==> config.mk <==
export PLATFORM = ihp-sg13g2
export DESIGN_NAME = data_mem_resp
export DESIGN_NICKNAME = d
export VERILOG_FILES = /design/src/rtl/data_mem_resp.sv
export SDC_FILE = /design/constraint.sdc
export NUM_CORES = 2
export LEC_CHECK = 0
export ABC_AREA = 1
export BUFFER_PORTS_ARGS = -buffer_cell sg13g2_buf_4
export CAP_MARGIN = 25
export CORE_MARGIN = 20
export CORE_UTILIZATION = 50
export CTS_CLUSTER_DIAMETER = 40
export DETAILED_ROUTE_END_ITERATION = 10
export PLACE_DENSITY = 0.68
export SETUP_SLACK_MARGIN = 0.15
export SYNTH_ARGS = -nofsm -noshare
export SYNTH_HDL_FRONTEND = slang
export SYNTH_SLANG_ARGS = --single-unit
==> constraint.sdc <==
create_clock -name clk -period 5.6 [get_ports clk]
set_clock_uncertainty 0.2 [all_clocks]
set_input_delay 1.12 -clock clk [delete_from_list [all_inputs] [get_ports clk]]
set_output_delay 1.12 -clock clk [all_outputs]
set_load 0.01 [all_outputs]
==> src/rtl/data_mem_resp.sv <==
// Request/response data memory with a fixed access latency, byte/half/word
// access sizes, load sign/zero extension and misalignment/range error reporting.
module data_mem_resp #(
  parameter int unsigned DEPTH_WORDS = 64,
  parameter int unsigned WAIT_CYCLES = 2
) (
  input  logic        clk,
  input  logic        rst,
  input  logic        req_valid,
  output logic        req_ready,
  input  logic        req_we,
  input  logic [31:0] req_addr,
  input  logic [31:0] req_wdata,
  input  logic [1:0]  req_size,
  input  logic        req_unsigned,
  output logic        rsp_valid,
  input  logic        rsp_ready,
  output logic [31:0] rsp_rdata,
  output logic        rsp_err
);

  localparam int unsigned AW = $clog2(DEPTH_WORDS);
  localparam logic [1:0] SZ_B   = 2'b00;
  localparam logic [1:0] SZ_H   = 2'b01;
  localparam logic [1:0] SZ_W   = 2'b10;
  localparam logic [1:0] SZ_BAD = 2'b11;

  typedef enum logic [1:0] {IDLE, WAIT, ACCESS, RESP} state_t;

  state_t          state, state_next;
  logic [3:0]      cnt, cnt_next;
  logic            capture;
  logic            rsp_valid_next, rsp_err_next;
  logic [31:0]     rsp_rdata_next;

  logic            we_q, unsigned_q;
  logic [AW+1:0]   addr_q;
  logic [31:0]     wdata_q;
  logic [1:0]      size_q;

  logic [31:0]     mem [DEPTH_WORDS];

  logic            req_bad;
  logic [AW-1:0]   idx;
  logic [1:0]      lane;
  logic [31:0]     rd_word, rd_shift, load_data, wmask, wval;

  // Error classification is done on the live request so the accept edge can branch.
  always_comb begin
    req_bad = (req_size == SZ_BAD)
            | ((req_size == SZ_H) & req_addr[0])
            | ((req_size == SZ_W) & (req_addr[1:0] != 2'b00))
            | (req_addr[31:AW+2] != '0);
  end

  assign idx      = addr_q[AW+1:2];
  assign lane     = addr_q[1:0];
  assign rd_word  = mem[idx];
  assign rd_shift = rd_word >> {lane, 3'b000};

  // Load alignment and extension.
  always_comb begin
    case (size_q)
      SZ_B:    load_data = unsigned_q ? {24'b0, rd_shift[7:0]}
                                      : {{24{rd_shift[7]}}, rd_shift[7:0]};
      SZ_H:    load_data = unsigned_q ? {16'b0, rd_shift[15:0]}
                                      : {{16{rd_shift[15]}}, rd_shift[15:0]};
      default: load_data = rd_word;
    endcase
  end

  // Store lane mask and replicated write data.
  always_comb begin
    case (size_q)
      SZ_B: begin
        wmask = 32'h0000_00FF << {lane, 3'b000};
        wval  = {4{wdata_q[7:0]}};
      end
      SZ_H: begin
        wmask = addr_q[1] ? 32'hFFFF_0000 : 32'h0000_FFFF;
        wval  = {2{wdata_q[15:0]}};
      end
      default: begin
        wmask = 32'hFFFF_FFFF;
        wval  = wdata_q;
      end
    endcase
  end

  // Next-state and next-output logic.
  always_comb begin
    state_next     = state;
    cnt_next       = cnt;
    capture        = 1'b0;
    rsp_valid_next = rsp_valid;
    rsp_rdata_next = rsp_rdata;
    rsp_err_next   = rsp_err;
    case (state)
      IDLE: begin
        if (req_valid && req_ready) begin
          capture = 1'b1;
          if (req_bad) begin
            state_next     = RESP;
            rsp_valid_next = 1'b1;
            rsp_err_next   = 1'b1;
            rsp_rdata_next = '0;
          end else if (WAIT_CYCLES == 0) begin
            state_next = ACCESS;
          end else begin
            state_next = WAIT;
            cnt_next   = 4'(WAIT_CYCLES);
          end
        end
      end
      WAIT: begin
        if (cnt != 4'd0) cnt_next = cnt - 4'd1;
        if (cnt <= 4'd1) state_next = ACCESS;
      end
      ACCESS: begin
        state_next     = RESP;
        rsp_valid_next = 1'b1;
        rsp_err_next   = 1'b0;
        rsp_rdata_next = we_q ? 32'b0 : load_data;
      end
      RESP: begin
        if (rsp_ready) begin
          state_next     = IDLE;
          rsp_valid_next = 1'b0;
          rsp_rdata_next = '0;
          rsp_err_next   = 1'b0;
        end
      end
      default: state_next = IDLE;
    endcase
  end

  // Control, request capture and response registers.
  always_ff @(posedge clk) begin
    if (!rst) begin
      state      <= IDLE;
      cnt        <= '0;
      req_ready  <= 1'b1;
      rsp_valid  <= 1'b0;
      rsp_rdata  <= '0;
      rsp_err    <= 1'b0;
      we_q       <= 1'b0;
      unsigned_q <= 1'b0;
      addr_q     <= '0;
      wdata_q    <= '0;
      size_q     <= SZ_W;
    end else begin
      state     <= state_next;
      cnt       <= cnt_next;
      req_ready <= (state_next == IDLE);
      rsp_valid <= rsp_valid_next;
      rsp_rdata <= rsp_rdata_next;
      rsp_err   <= rsp_err_next;
      if (capture) begin
        we_q       <= req_we;
        unsigned_q <= req_unsigned;
        addr_q     <= req_addr[AW+1:0];
        wdata_q    <= req_wdata;
        size_q     <= req_size;
      end
    end
  end

  // Storage is not reset; a store commits only on a non-reset ACCESS edge.
  always_ff @(posedge clk) begin
    if (rst && (state == ACCESS) && we_q) begin
      mem[idx] <= (rd_word & ~wmask) | (wval & wmask);
    end
  end

endmodule

==> ihp-sg13g2_excerpts/config.mk <==
# From ihp-sg13g2/config.mk (excerpt)
# The design's config.mk overrides what is set with ?=.
export DONT_USE_CELLS += \
sg13g2_lgcp_1 \
sg13g2_sighold \
sg13g2_slgcp_1 \
sg13g2_dfrbp_2
export CORE_MARGIN ?= 17.5
export PLACE_DENSITY ?= 0.65
export MIN_ROUTING_LAYER    ?= Metal2
export MAX_ROUTING_LAYER    ?= Metal5
==> ihp-sg13g2_excerpts/tech.lef <==
# From ihp-sg13g2/lef/sg13g2_tech.lef (excerpt)
LAYER Metal2
  TYPE ROUTING ;
  DIRECTION VERTICAL ;
  PITCH 0.48 ;
  WIDTH 0.20 ;
END Metal2
LAYER Metal3
  TYPE ROUTING ;
  DIRECTION HORIZONTAL ;
  PITCH 0.42 ;
  WIDTH 0.20 ;
END Metal3
LAYER Metal4
  TYPE ROUTING ;
  DIRECTION VERTICAL ;
  PITCH 0.48 ;
  WIDTH 0.20 ;
END Metal4
LAYER Metal5
  TYPE ROUTING ;
  DIRECTION HORIZONTAL ;
  PITCH 0.42 ;
  WIDTH 0.20 ;
END Metal5
# From ihp-sg13g2/lef/sg13g2_stdcell.lef (excerpt)
SITE CoreSite
  CLASS CORE ;
  SIZE 0.48 BY 3.78 ;
END CoreSite
==> ihp-sg13g2_excerpts/setRC.tcl <==
# From ihp-sg13g2/setRC.tcl (excerpt)
# Resistance in kohm and capacitance in pF, per um of wire. Final timing uses extracted values instead.
set_layer_rc -layer Metal2 -resistance 2.53519E-03 -capacitance 1.69121E-04
set_layer_rc -layer Metal3 -resistance 1.54329E-03 -capacitance 1.82832E-04
set_layer_rc -layer Metal4 -resistance 6.31424E-04 -capacitance 1.66454E-04
set_layer_rc -layer Metal5 -resistance 6.84051E-04 -capacitance 8.57431E-05
set_wire_rc -signal -resistance 2.07259E-03 -capacitance 1.73072E-04
set_wire_rc -clock -resistance 2.48603E-03 -capacitance 1.44812E-04
==> ihp-sg13g2_excerpts/cells.lib <==
/* Parts of the Liberty data used for synthesis and timing (excerpt, values as in the source). It
   holds, for a selection of cell families, the type with the most total area after synthesis. It
   also covers part of the worst setup path after layout. Some of that path's arcs have their delay
   table, in full. The other tables are samples, cut to their first index points. Everything else is
   left out. */
/* ihp-sg13g2/lib/sg13g2_stdcell_typ_1p20V_25C.lib */
library (sg13g2_stdcell_typ_1p20V_25C) {
  delay_model : table_lookup;
  capacitive_load_unit (1,pf);
  leakage_power_unit : "1pW";
  time_unit : "1ns";
  voltage_unit : "1V";
  input_threshold_pct_fall : 50;
  input_threshold_pct_rise : 50;
  nom_temperature : 25;
  nom_voltage : 1.2;
  output_threshold_pct_fall : 50;
  output_threshold_pct_rise : 50;
  slew_lower_threshold_pct_fall : 20;
  slew_lower_threshold_pct_rise : 20;
  slew_upper_threshold_pct_fall : 80;
  slew_upper_threshold_pct_rise : 80;
  operating_conditions (sg13g2_stdcell_typ_1p20V_25C) {
    process : 1;
    temperature : 25;
    voltage : 1.2;
  }
  power_lut_template (POWER_7x7ds1) {
    variable_1 : input_transition_time;
    variable_2 : total_output_net_capacitance;
  }
  lu_table_template (TIMING_DELAY_7x7ds1) {
    variable_1 : input_net_transition;
    variable_2 : total_output_net_capacitance;
  }
  power_lut_template (passive_POWER_7x1ds1) {
    variable_1 : input_transition_time;
  }
  cell (sg13g2_a21oi_1) {
    area : 9.072;
    cell_leakage_power : 114.477;
    pin (Y) {
      direction : "output";
      function : "!((A1*A2)+B1)";
      timing () {
        related_pin : "A1";
        timing_sense : negative_unate;
        timing_type : combinational;
        cell_fall (TIMING_DELAY_7x7ds1) {
          index_1 ("0.0186, 0.0966, 0.174, 0.3294, 0.6408, 1.263, 2.5074");
          index_2 ("0.001, 0.0234, 0.039, 0.0648, 0.108, 0.18, 0.3");
          values ( \
            "0.0394872, 0.134277, 0.198303, 0.303911, 0.480465, 0.77393, 1.26324", \
            "0.0686326, 0.176287, 0.240891, 0.346468, 0.522885, 0.816986, 1.30587", \
            "0.0868663, 0.213236, 0.281434, 0.38842, 0.564757, 0.85844, 1.34795", \
            "0.112125, 0.271752, 0.351187, 0.467424, 0.647851, 0.941855, 1.43065", \
            "0.147382, 0.359059, 0.459309, 0.598676, 0.801644, 1.10879, 1.59943", \
            "0.194549, 0.483526, 0.615471, 0.796653, 1.04631, 1.40214, 1.92879", \
            "0.256659, 0.649864, 0.832757, 1.07519, 1.40579, 1.85542, 2.48437" \
          );
        }
      }
    }
    pin (A1) {
      direction : "input";
      capacitance : 0.00301392;
      rise_capacitance : 0.00298592;
      fall_capacitance : 0.00304192;
    }
    pin (A2) {
      direction : "input";
      capacitance : 0.00304949;
      rise_capacitance : 0.00309582;
      fall_capacitance : 0.00300316;
    }
    pin (B1) {
      direction : "input";
      capacitance : 0.00287829;
      rise_capacitance : 0.0029488;
      fall_capacitance : 0.00280779;
    }
  }
  cell (sg13g2_buf_8) {
    area : 23.5872;
    cell_leakage_power : 692.69;
    pin (X) {
      direction : "output";
      function : "A";
    }
    pin (A) {
      direction : "input";
      capacitance : 0.00856578;
      rise_capacitance : 0.00870885;
      fall_capacitance : 0.00842272;
    }
  }
  cell (sg13g2_dfrbpq_1) {
    area : 48.9888;
    cell_leakage_power : 510.516;
    pin (Q) {
      direction : "output";
      function : "IQ";
    }
    pin (CLK) {
      direction : "input";
      capacitance : 0.00276968;
      rise_capacitance : 0.00296935;
      fall_capacitance : 0.00253673;
      internal_power () {
        rise_power (passive_POWER_7x1ds1) {
          index_1 ("0.0186, 0.0966");
          values ( \
            "0.0110468, 0.0106605" \
          );
        }
      }
    }
    pin (D) {
      direction : "input";
      capacitance : 0.00141962;
      rise_capacitance : 0.00140953;
      fall_capacitance : 0.00142972;
    }
    pin (RESET_B) {
      direction : "input";
      capacitance : 0.00508666;
      rise_capacitance : 0.00509659;
      fall_capacitance : 0.00507838;
    }
    ff (IQ,IQN) {
      clear : "RESET_B'";
      clocked_on : "CLK";
      next_state : "D";
    }
  }
  cell (sg13g2_nand2_1) {
    area : 7.2576;
    cell_leakage_power : 81.2456;
    pin (Y) {
      direction : "output";
      function : "!(A*B)";
    }
    pin (A) {
      direction : "input";
      capacitance : 0.00288593;
      rise_capacitance : 0.00292764;
      fall_capacitance : 0.00284422;
    }
    pin (B) {
      direction : "input";
      capacitance : 0.00297812;
      rise_capacitance : 0.00309603;
      fall_capacitance : 0.0028602;
    }
  }
  cell (sg13g2_o21ai_1) {
    area : 9.072;
    cell_leakage_power : 126.64;
    pin (Y) {
      direction : "output";
      function : "!((A1+A2)*B1)";
      timing () {
        related_pin : "A2";
        timing_sense : negative_unate;
        timing_type : combinational;
        cell_rise (TIMING_DELAY_7x7ds1) {
          index_1 ("0.0186, 0.0966, 0.174, 0.3294, 0.6408, 1.263, 2.5074");
          index_2 ("0.001, 0.0234, 0.039, 0.0648, 0.108, 0.18, 0.3");
          values ( \
            "0.0584838, 0.216364, 0.323736, 0.501108, 0.797254, 1.29094, 2.11355", \
            "0.0878974, 0.251992, 0.359716, 0.537206, 0.834034, 1.32767, 2.1505", \
            "0.108542, 0.286795, 0.394957, 0.572486, 0.869307, 1.3633, 2.186", \
            "0.138326, 0.351492, 0.466028, 0.646014, 0.942668, 1.43697, 2.25916", \
            "0.182284, 0.454787, 0.590403, 0.787454, 1.09313, 1.58775, 2.4096", \
            "0.246029, 0.602823, 0.773941, 1.01491, 1.36082, 1.8818, 2.7062", \
            "0.341258, 0.812032, 1.03885, 1.34698, 1.78162, 2.39048, 3.28783" \
          );
        }
      }
      internal_power () {
        related_pin : "B1";
        rise_power (POWER_7x7ds1) {
          index_1 ("0.0186, 0.0966");
          index_2 ("0.001, 0.0234");
          values ( \
            "0.00172614, 0.00224959", \
            "0.00156982, 0.00200902" \
          );
        }
      }
    }
    pin (A1) {
      direction : "input";
      capacitance : 0.00337155;
      rise_capacitance : 0.00346418;
      fall_capacitance : 0.00327892;
    }
    pin (A2) {
      direction : "input";
      capacitance : 0.0033406;
      rise_capacitance : 0.00352754;
      fall_capacitance : 0.00315366;
    }
    pin (B1) {
      direction : "input";
      capacitance : 0.00320963;
      rise_capacitance : 0.00329962;
      fall_capacitance : 0.00311964;
    }
  }
}
# --- Word level (Yosys, flattened, before mapping) ---
# Memories as Yosys holds them, arrays and structs flattened. A register that Yosys moved wholly into a read port is not among the register bits.
# Index checks and enable logic that the tools add are counted.
op_classes:
  n_bitwise: 9
  shifts: 2
  mux: 31
  reduce_logical: 13
  n_addsub: 1
  n_lt_le_gt_ge: 1
  eq_ne: 12
ops:
  columns: ["cell", "n"]
  rows:
  - ["$mux W32", 7]
  - ["$pmux W32 S2", 3]
  - ["$pmux W32 S3", 1]
  - ["$and A32 B32 Y32", 2]
  - ["$not A32 Y32", 1]
  - ["$or A32 B32 Y32", 1]
  - ["$shl A8 B5 Y32 const A", 1]
  - ["$shr A32 B5 Y16", 1]
  - ["$reduce_bool A24 Y1", 1]
  - ["$mux W4", 3]
  - ["$mux W6", 2]
  - ["$ne A2 B2 Y1 const B", 5]
  - ["$eq A2 B2 Y1 const B", 4]
  - ["$mux W2", 4]
  - ["$pmux W2 S4", 1]
  - ["$pmux W4 S2", 1]
  - ["$reduce_and A4 Y1", 2]
  - ["$mux W1", 7]
  - ["$eq A2 B1 Y1 const B", 3]
  - ["$logic_not A2 Y1", 3]
  - ["$pmux W1 S3", 2]
  - ["$le A4 B1 Y1 const B", 1]
  - ["$reduce_bool A2 Y1", 2]
  - ["$reduce_bool A4 Y1", 1]
  - ["other kinds (5)", 10]
totals:
  output_inout_bits: 35
  register_bits: 85
  in_bits: 72
  mem_count: 1
  mem_bits_rw: 2048
memory_table:
  columns: ["name", "depth", "word_bits", "rd", "rd_ports_with_merged_regs", "write_ports", "line_no", "text"]
  rows:
  - ["mem", 64, 32, 1, 1, 1, "41", "logic [31:0] mem [DEPTH_WORDS];"]

# --- Longest topological paths before layout ---
logic_depth:
  ltp_word: 9
  depth_mapped: 23
  ltp_nobuf: 18

# --- Worst setup path after synthesis ---
# No wires, ideal clock.
synth_path:
  path_type: "input -> register"
  start: "input port req_addr[26]"
  end: "register rsp_rdata[17]"
  arrival_ns: 2.124
  slack_ns: 3.150
  cell_stages: 11
  n_path_buf: 2
  setup_ns: 0.126
  path_cell_list: "nor4_1 nand2_1 nor4_1 nor3_1 nor2_1 a21oi_1 inv_1 buf_4 buf_1 nand2_1 a21oi_1"
synth_via:
  elab_chain_len: 4
synth_lines:
  columns: ["element", "line_no", "text"]
  rows:
  - ["start: declaration", "12", "input logic [31:0] req_addr,"]
  - ["$reduce_bool A24 Y1", "53", "| (req_addr[31:AW+2] != '0);"]
  - ["$or A1 B1 Y1", "53", null]
  - ["$ne A2 B2 Y1 (no line)", null, null]
  - ["$reduce_and A4 Y1 (no line)", null, null]
  - ["end signal: assignment", "156", "rsp_rdata <= rsp_rdata_next;"]
  - ["end: declaration", "18", "output logic [31:0] rsp_rdata,"]
# No other way between the ends.
# A chain may end at the register's enable or synchronous reset.

# --- Cells and area after synthesis, for the excerpt's cell types ---
synth_cell_usage:
  columns: ["cell", "n", "area_um2"]
  rows:
  - ["dfrbpq_1", 2139, 104787.0]
  - ["o21ai_1", 2785, 25265.5]
  - ["nand2_1", 2746, 19929.4]
  - ["buf_8", 419, 9883.0]
  - ["a21oi_1", 935, 8482.3]
  - ["types not in the excerpt (27)", 3109, 30687.1]
  - ["all cells", 12133, 199034.4]

# --- Slew, load and delay along the final worst setup path ---
# Loads are pin plus wire capacitance. Wire resistance can move a delay away from a plain table lookup.
layout_launch:
  path_type: "register -> register"
  launch_clock_arrival_ns: 0.4756
layout_arcs:
  columns: ["cell", "arc", "edge_in_out", "wire_delay_in_ns", "in_slew_ns", "load_cap_pF", "arc_delay_ns"]
  rows:
  - ["dfrbpq_1", "CLK -> Q", "rise -> rise", 0.0000, 0.0232, 0.0814, 0.3821]
  - ["buf_2", "A -> X", "rise -> rise", 0.0019, 0.3326, 0.0658, 0.2555]
  - ["buf_2", "A -> X", "rise -> rise", 0.0024, 0.1418, 0.0507, 0.1843]
  - ["buf_1", "A -> X", "rise -> rise", 0.0021, 0.1107, 0.0339, 0.1820]
  - ["buf_1", "A -> X", "rise -> rise", 0.0002, 0.1438, 0.0289, 0.1776]
  - ["buf_1", "A -> X", "rise -> rise", 0.0002, 0.1241, 0.0440, 0.2141]
  - ["buf_1", "A -> X", "rise -> rise", 0.0006, 0.1842, 0.0341, 0.2024]
  - ["buf_1", "A -> X", "rise -> rise", 0.0006, 0.1451, 0.0298, 0.1804]
  - ["buf_1", "A -> X", "rise -> rise", 0.0002, 0.1275, 0.0359, 0.1926]
  - ["a21oi_1", "A1 -> Y", "rise -> fall", 0.0003, 0.1520, 0.0053, 0.1051]
  - ["o21ai_1", "B1 -> Y", "fall -> rise", 0.0000, 0.0716, 0.0056, 0.0612]
  - ["nand3_1", "B -> Y", "rise -> fall", 0.0000, 0.0962, 0.0116, 0.1472]
  - ["nand3_1", "A -> Y", "fall -> rise", 0.0002, 0.1332, 0.0046, 0.0700]
  - ["nand3_1", "B -> Y", "rise -> fall", 0.0000, 0.0704, 0.0230, 0.2087]
  - ["a22oi_1", "B1 -> Y", "fall -> rise", 0.0008, 0.2333, 0.0306, 0.3259]
  - ["a21oi_2", "A1 -> Y", "rise -> fall", 0.0013, 0.2997, 0.1002, 0.3814]
  - ["buf_1", "A -> X", "fall -> fall", 0.0035, 0.3296, 0.1031, 0.3663]
  - ["buf_1", "A -> X", "fall -> fall", 0.0067, 0.3228, 0.0460, 0.2434]
  - ["o21ai_1", "A2 -> Y", "fall -> rise", 0.0008, 0.1489, 0.0046, 0.1301]
layout_capture:
  arrival_ns: 4.5078
  required_time_ns: 5.7388
  slack_ns: 1.2310

==> run_results.csv <==
group,metric,value,unit
run_status,outcome,"complete, but fails checks",
run_status,violations,"max-fanout violations",
timing,slew_headroom,0.398,
global_route,metal4_usage,0.00660,
synthesis,synth_common_cells,"o21ai_1, nand2_1, dfrbpq_1, a21oi_1, nand3_1",
cts,clock_latency,490,ps
die,die_w,671,um
die,core_region_area,396000,um^2
worst_setup_path,cp_top_family,"buffers and inverters",
worst_setup_path,worstSetupStartpointType,"flip-flop",
cts,root_buffer,"buf_16",
final_layout,regArea,105000,um^2
timing,fin_crit,4370,ps
cts,ctsLongestPathBuffers,4,
power_and_ir_drop,irDropWorstVdd,0.0126,V
cts,cts_resized,0,
synthesis,synth_area_leaders,"dfrbpq_1, o21ai_1, nand2_1",
global_route,grt_max_degree,17,
power_and_ir_drop,power_density,226,nW/um^2
synthesis,yosys_most_used_dff,"dfrbpq_1",
cts,htreeDepth,6,
worst_setup_path,crit_end,"mem[22][0]",
place,io_buffers,106,
timing,fin_tns_setup,0,ps
timing,period_share,0.780,
synthesis,ys_ff_latch,2139,
final_layout,multi_input_area,69300,um^2
timing,drv_fanout,1,
final_layout,antenna_cells,0,
worst_setup_path,crit_arrival,4510,ps
power_and_ir_drop,p_seq_frac,0.403,
routing,via_count,92300,
final_layout,nFillCells,20600,
routing,dr.first_iter.drc_count,5915,
worst_setup_path,cp_cell_sequence,"buf_2 -> buf_2 -> buf_1 -> buf_1 -> buf_1 -> buf_1 -> buf_1 -> buf_1 -> a21oi_1 -> o21ai_1 -> nand3_1 -> nand3_1 -> nand3_1 -> a22oi_1 -> a21oi_2 -> buf_1 -> buf_1 -> o21ai_1",
synthesis,avgSynthCellArea,16.4,um^2
timing,max_freq,0.229,GHz
timing,grt_setup_unrepaired,"false",
cts,clk_pin_slew,20,ps
routing,drtPass1Iterations,5,
final_layout,area_growth_syn_to_layout,19.0,%
final_layout,layout-drive-gt1-share,0.0646,
worst_setup_path,rrSetupSlack,1230,ps
die,num_rows,166,
hold_path,hold_path.class,"reg2reg",
worst_setup_path,critPathCaptureType,"flip-flop",
cts,postCtsSetupBuffers,0,
worst_setup_path,crit_required,5740,ps
routing,avgRoutedWirePerCell,29.2,um
timing,worst_slew_pin_slew,1510,ps
final_layout,final_nets,15500,
routing,wirelength,460000,um
synthesis,syn_inst,12100,
timing,drv_slew,0,
global_route,use_metal2,0.293,
global_route,grtUsagemetal3,0.214,
synthesis,syn_area,199000,um^2
worst_setup_path,reg2reg_depth,18,
global_route,first_global_vias,90200,
timing,setup_viol,0,
worst_setup_path,cp.depth,18,
worst_setup_path,path_buf_inv,10,
power_and_ir_drop,sw_frac_of_total,0.257,
routing,ant_nets,0,
place,routabilityCongestion,0.476,
die,die_area,450000,um^2
power_and_ir_drop,p_sw,0.0137,W
run,cap_violations,0,
worst_setup_path,worstSetupPathType,"reg2reg",
cts,cts.sinks,2139,
global_route,gr-max-usage-layer,"Metal2",
power_and_ir_drop,p_leak,11400,nW
worst_setup_path,critical_path.most_common_cell,"buf_1",
routing,vias_per_cell,5.86,
place,dpl.hpwl,347000,um
cts,cts_hold_buf,0,
synthesis,synth_most_common_cell,"o21ai_1",
power_and_ir_drop,pwr-share-comb,0.178,
cts,cts_tree,"done",
power_and_ir_drop,power.internal,0.0396,W
worst_setup_path,r2r_end,"mem[22][0]",
synthesis,ys.warnings.count,1,
worst_setup_path,critPathMaxFanout,8,
power_and_ir_drop,finalPower,0.0534,W
synthesis,yosysSeqAreaShare,0.526,
timing,finalHoldViolations,0,
synthesis,synth_top_area_frac,0.526,
die,pin_count,107,
routing,drc_errors,0,
die,die_height,671,um
die,initial_core_util,0.503,
global_route,track_usage,0.127,
global_route,antenna_found_initial,8,
worst_setup_path,cpPeakStageDelay,380,ps
worst_setup_path,cp_slowest_cell,"dfrbpq_1",
synthesis,synth_top_cell_by_area,"dfrbpq_1",
global_route,grt.overflow.total,0,
power_and_ir_drop,power.share.clock,0.419,
global_route,grt_pass1_wl,675000,um
die,tapCellCount,0,
synthesis,synth_cell_types,32,
cts,cts_buffers,523,
## sequential cells by signal, summed over array words and instances (netlist names), named ones only
name        cells
mem          2048
state           2
addr_q          8
rsp_err         1
size_q          2
cnt             4
wdata_q        32
unsigned_q      1
rsp_rdata      32
req_ready       1
rsp_valid       1
we_q            1
## power by group through the flow
| stage | registers (W) | logic (W) | clock network [W] |
|---|---|---|---|
| 3_3_place_gp | 0.0217 | 0.00924 | 0 |
| 4_1_cts | 0.0215 | 0.00936 | 0.0224 |
| 3_5_place_dp | 0.0217 | 0.00930 | 0 |
| 5_1_grt | 0.0215 | 0.0104 | 0.0231 |
| 6_report | 0.0215 | 0.00948 | 0.0224 |
| 2_1_floorplan | 0.0216 | 0.00853 | 0 |
## metal layers
metal / wire, um / vias to the layer above
Metal2: 221000 / 42300
Metal5: 860 / -
Metal4: 26700 / 61
Metal3: 211000 / 3037
Metal1: - / 46900
## kinds of logic (layout without fill, tap and decap cells)
kind of cell           Yosys count  in the layout  share of synthesized area
AOI/OAI and AO/OA             3886           3886                      0.180
buffers and inverters         1866           3344                      0.125
DFF                           2139           2139                      0.526
muxes                           14             14                    0.00128
other                            1           2139                  0.0000365
and+or+nand+nor               4227           4227                      0.167
## layout by cell type (no fill, tap or decap), types with 29 or more instances in the layout
| cell type | count |
|---|---|
| o21ai_1 | 2785 |
| nand2_1 | 2746 |
| dfrbpq_1 | 2139 |
| tiehi | 2139 |
| buf_1 | 1659 |
| a21oi_1 | 935 |
| nand3_1 | 868 |
| inv_1 | 710 |
| buf_16 | 566 |
| nand2b_1 | 302 |
| nor2_1 | 166 |
| buf_4 | 108 |
| inv_2 | 106 |
| buf_8 | 92 |
| a21o_1 | 68 |
| buf_2 | 59 |
| a22oi_1 | 43 |
| nor3_1 | 42 |
| nor2b_1 | 42 |
| inv_4 | 42 |
| a21oi_2 | 29 |
## worst reg2reg max path, stage delays in order, from the launching register on
cell and delay, ps:
dfrbpq_1 380, buf_2 260, buf_2 190, buf_1 180, buf_1 180, buf_1 210, buf_1 200, buf_1 180
buf_1 190, a21oi_1 110, o21ai_1 60, nand3_1 150, nand3_1 70, nand3_1 210, a22oi_1 330, a21oi_2 380
buf_1 370, buf_1 250, o21ai_1 130
## stage by stage
stage	cells	utilization	hold slack (ps)	area (um^2)	setup slack (ps)
detailed placement	14900	0.524	78.8	207000	1210
floorplan	14300	-	64.7	215000	3150
global route	15700	0.598	93.4	237000	907
CTS	15700	0.598	85.6	237000	1250
global placement	14900	0.524	74.2	207000	1250
finish	15700	0.598	82.4	237000	1230
## worst min path at each step
stage,start,end,cells past startpoint
floorplan,mem[44][0],mem[44][0],2
global placement,mem[15][15],mem[15][15],2
detailed placement,mem[14][17],mem[14][17],2
CTS,mem[24][29],mem[24][29],2
global route,mem[41][17],mem[41][17],2
finish,mem[24][29],mem[24][29],2
## cell type report
class / instances / share of cell area
inverter: 640 / 0.0149
tie: 2139 / 0.0656
clock buffer: 656 / 0.117
timing repair buffer: 1828 / 0.0599
sequential: 2139 / 0.443
multi-input combinational: 8127 / 0.293
clock inverter: 220 / 0.00677
No activity file was read; power rests on OpenSTA's default activity.
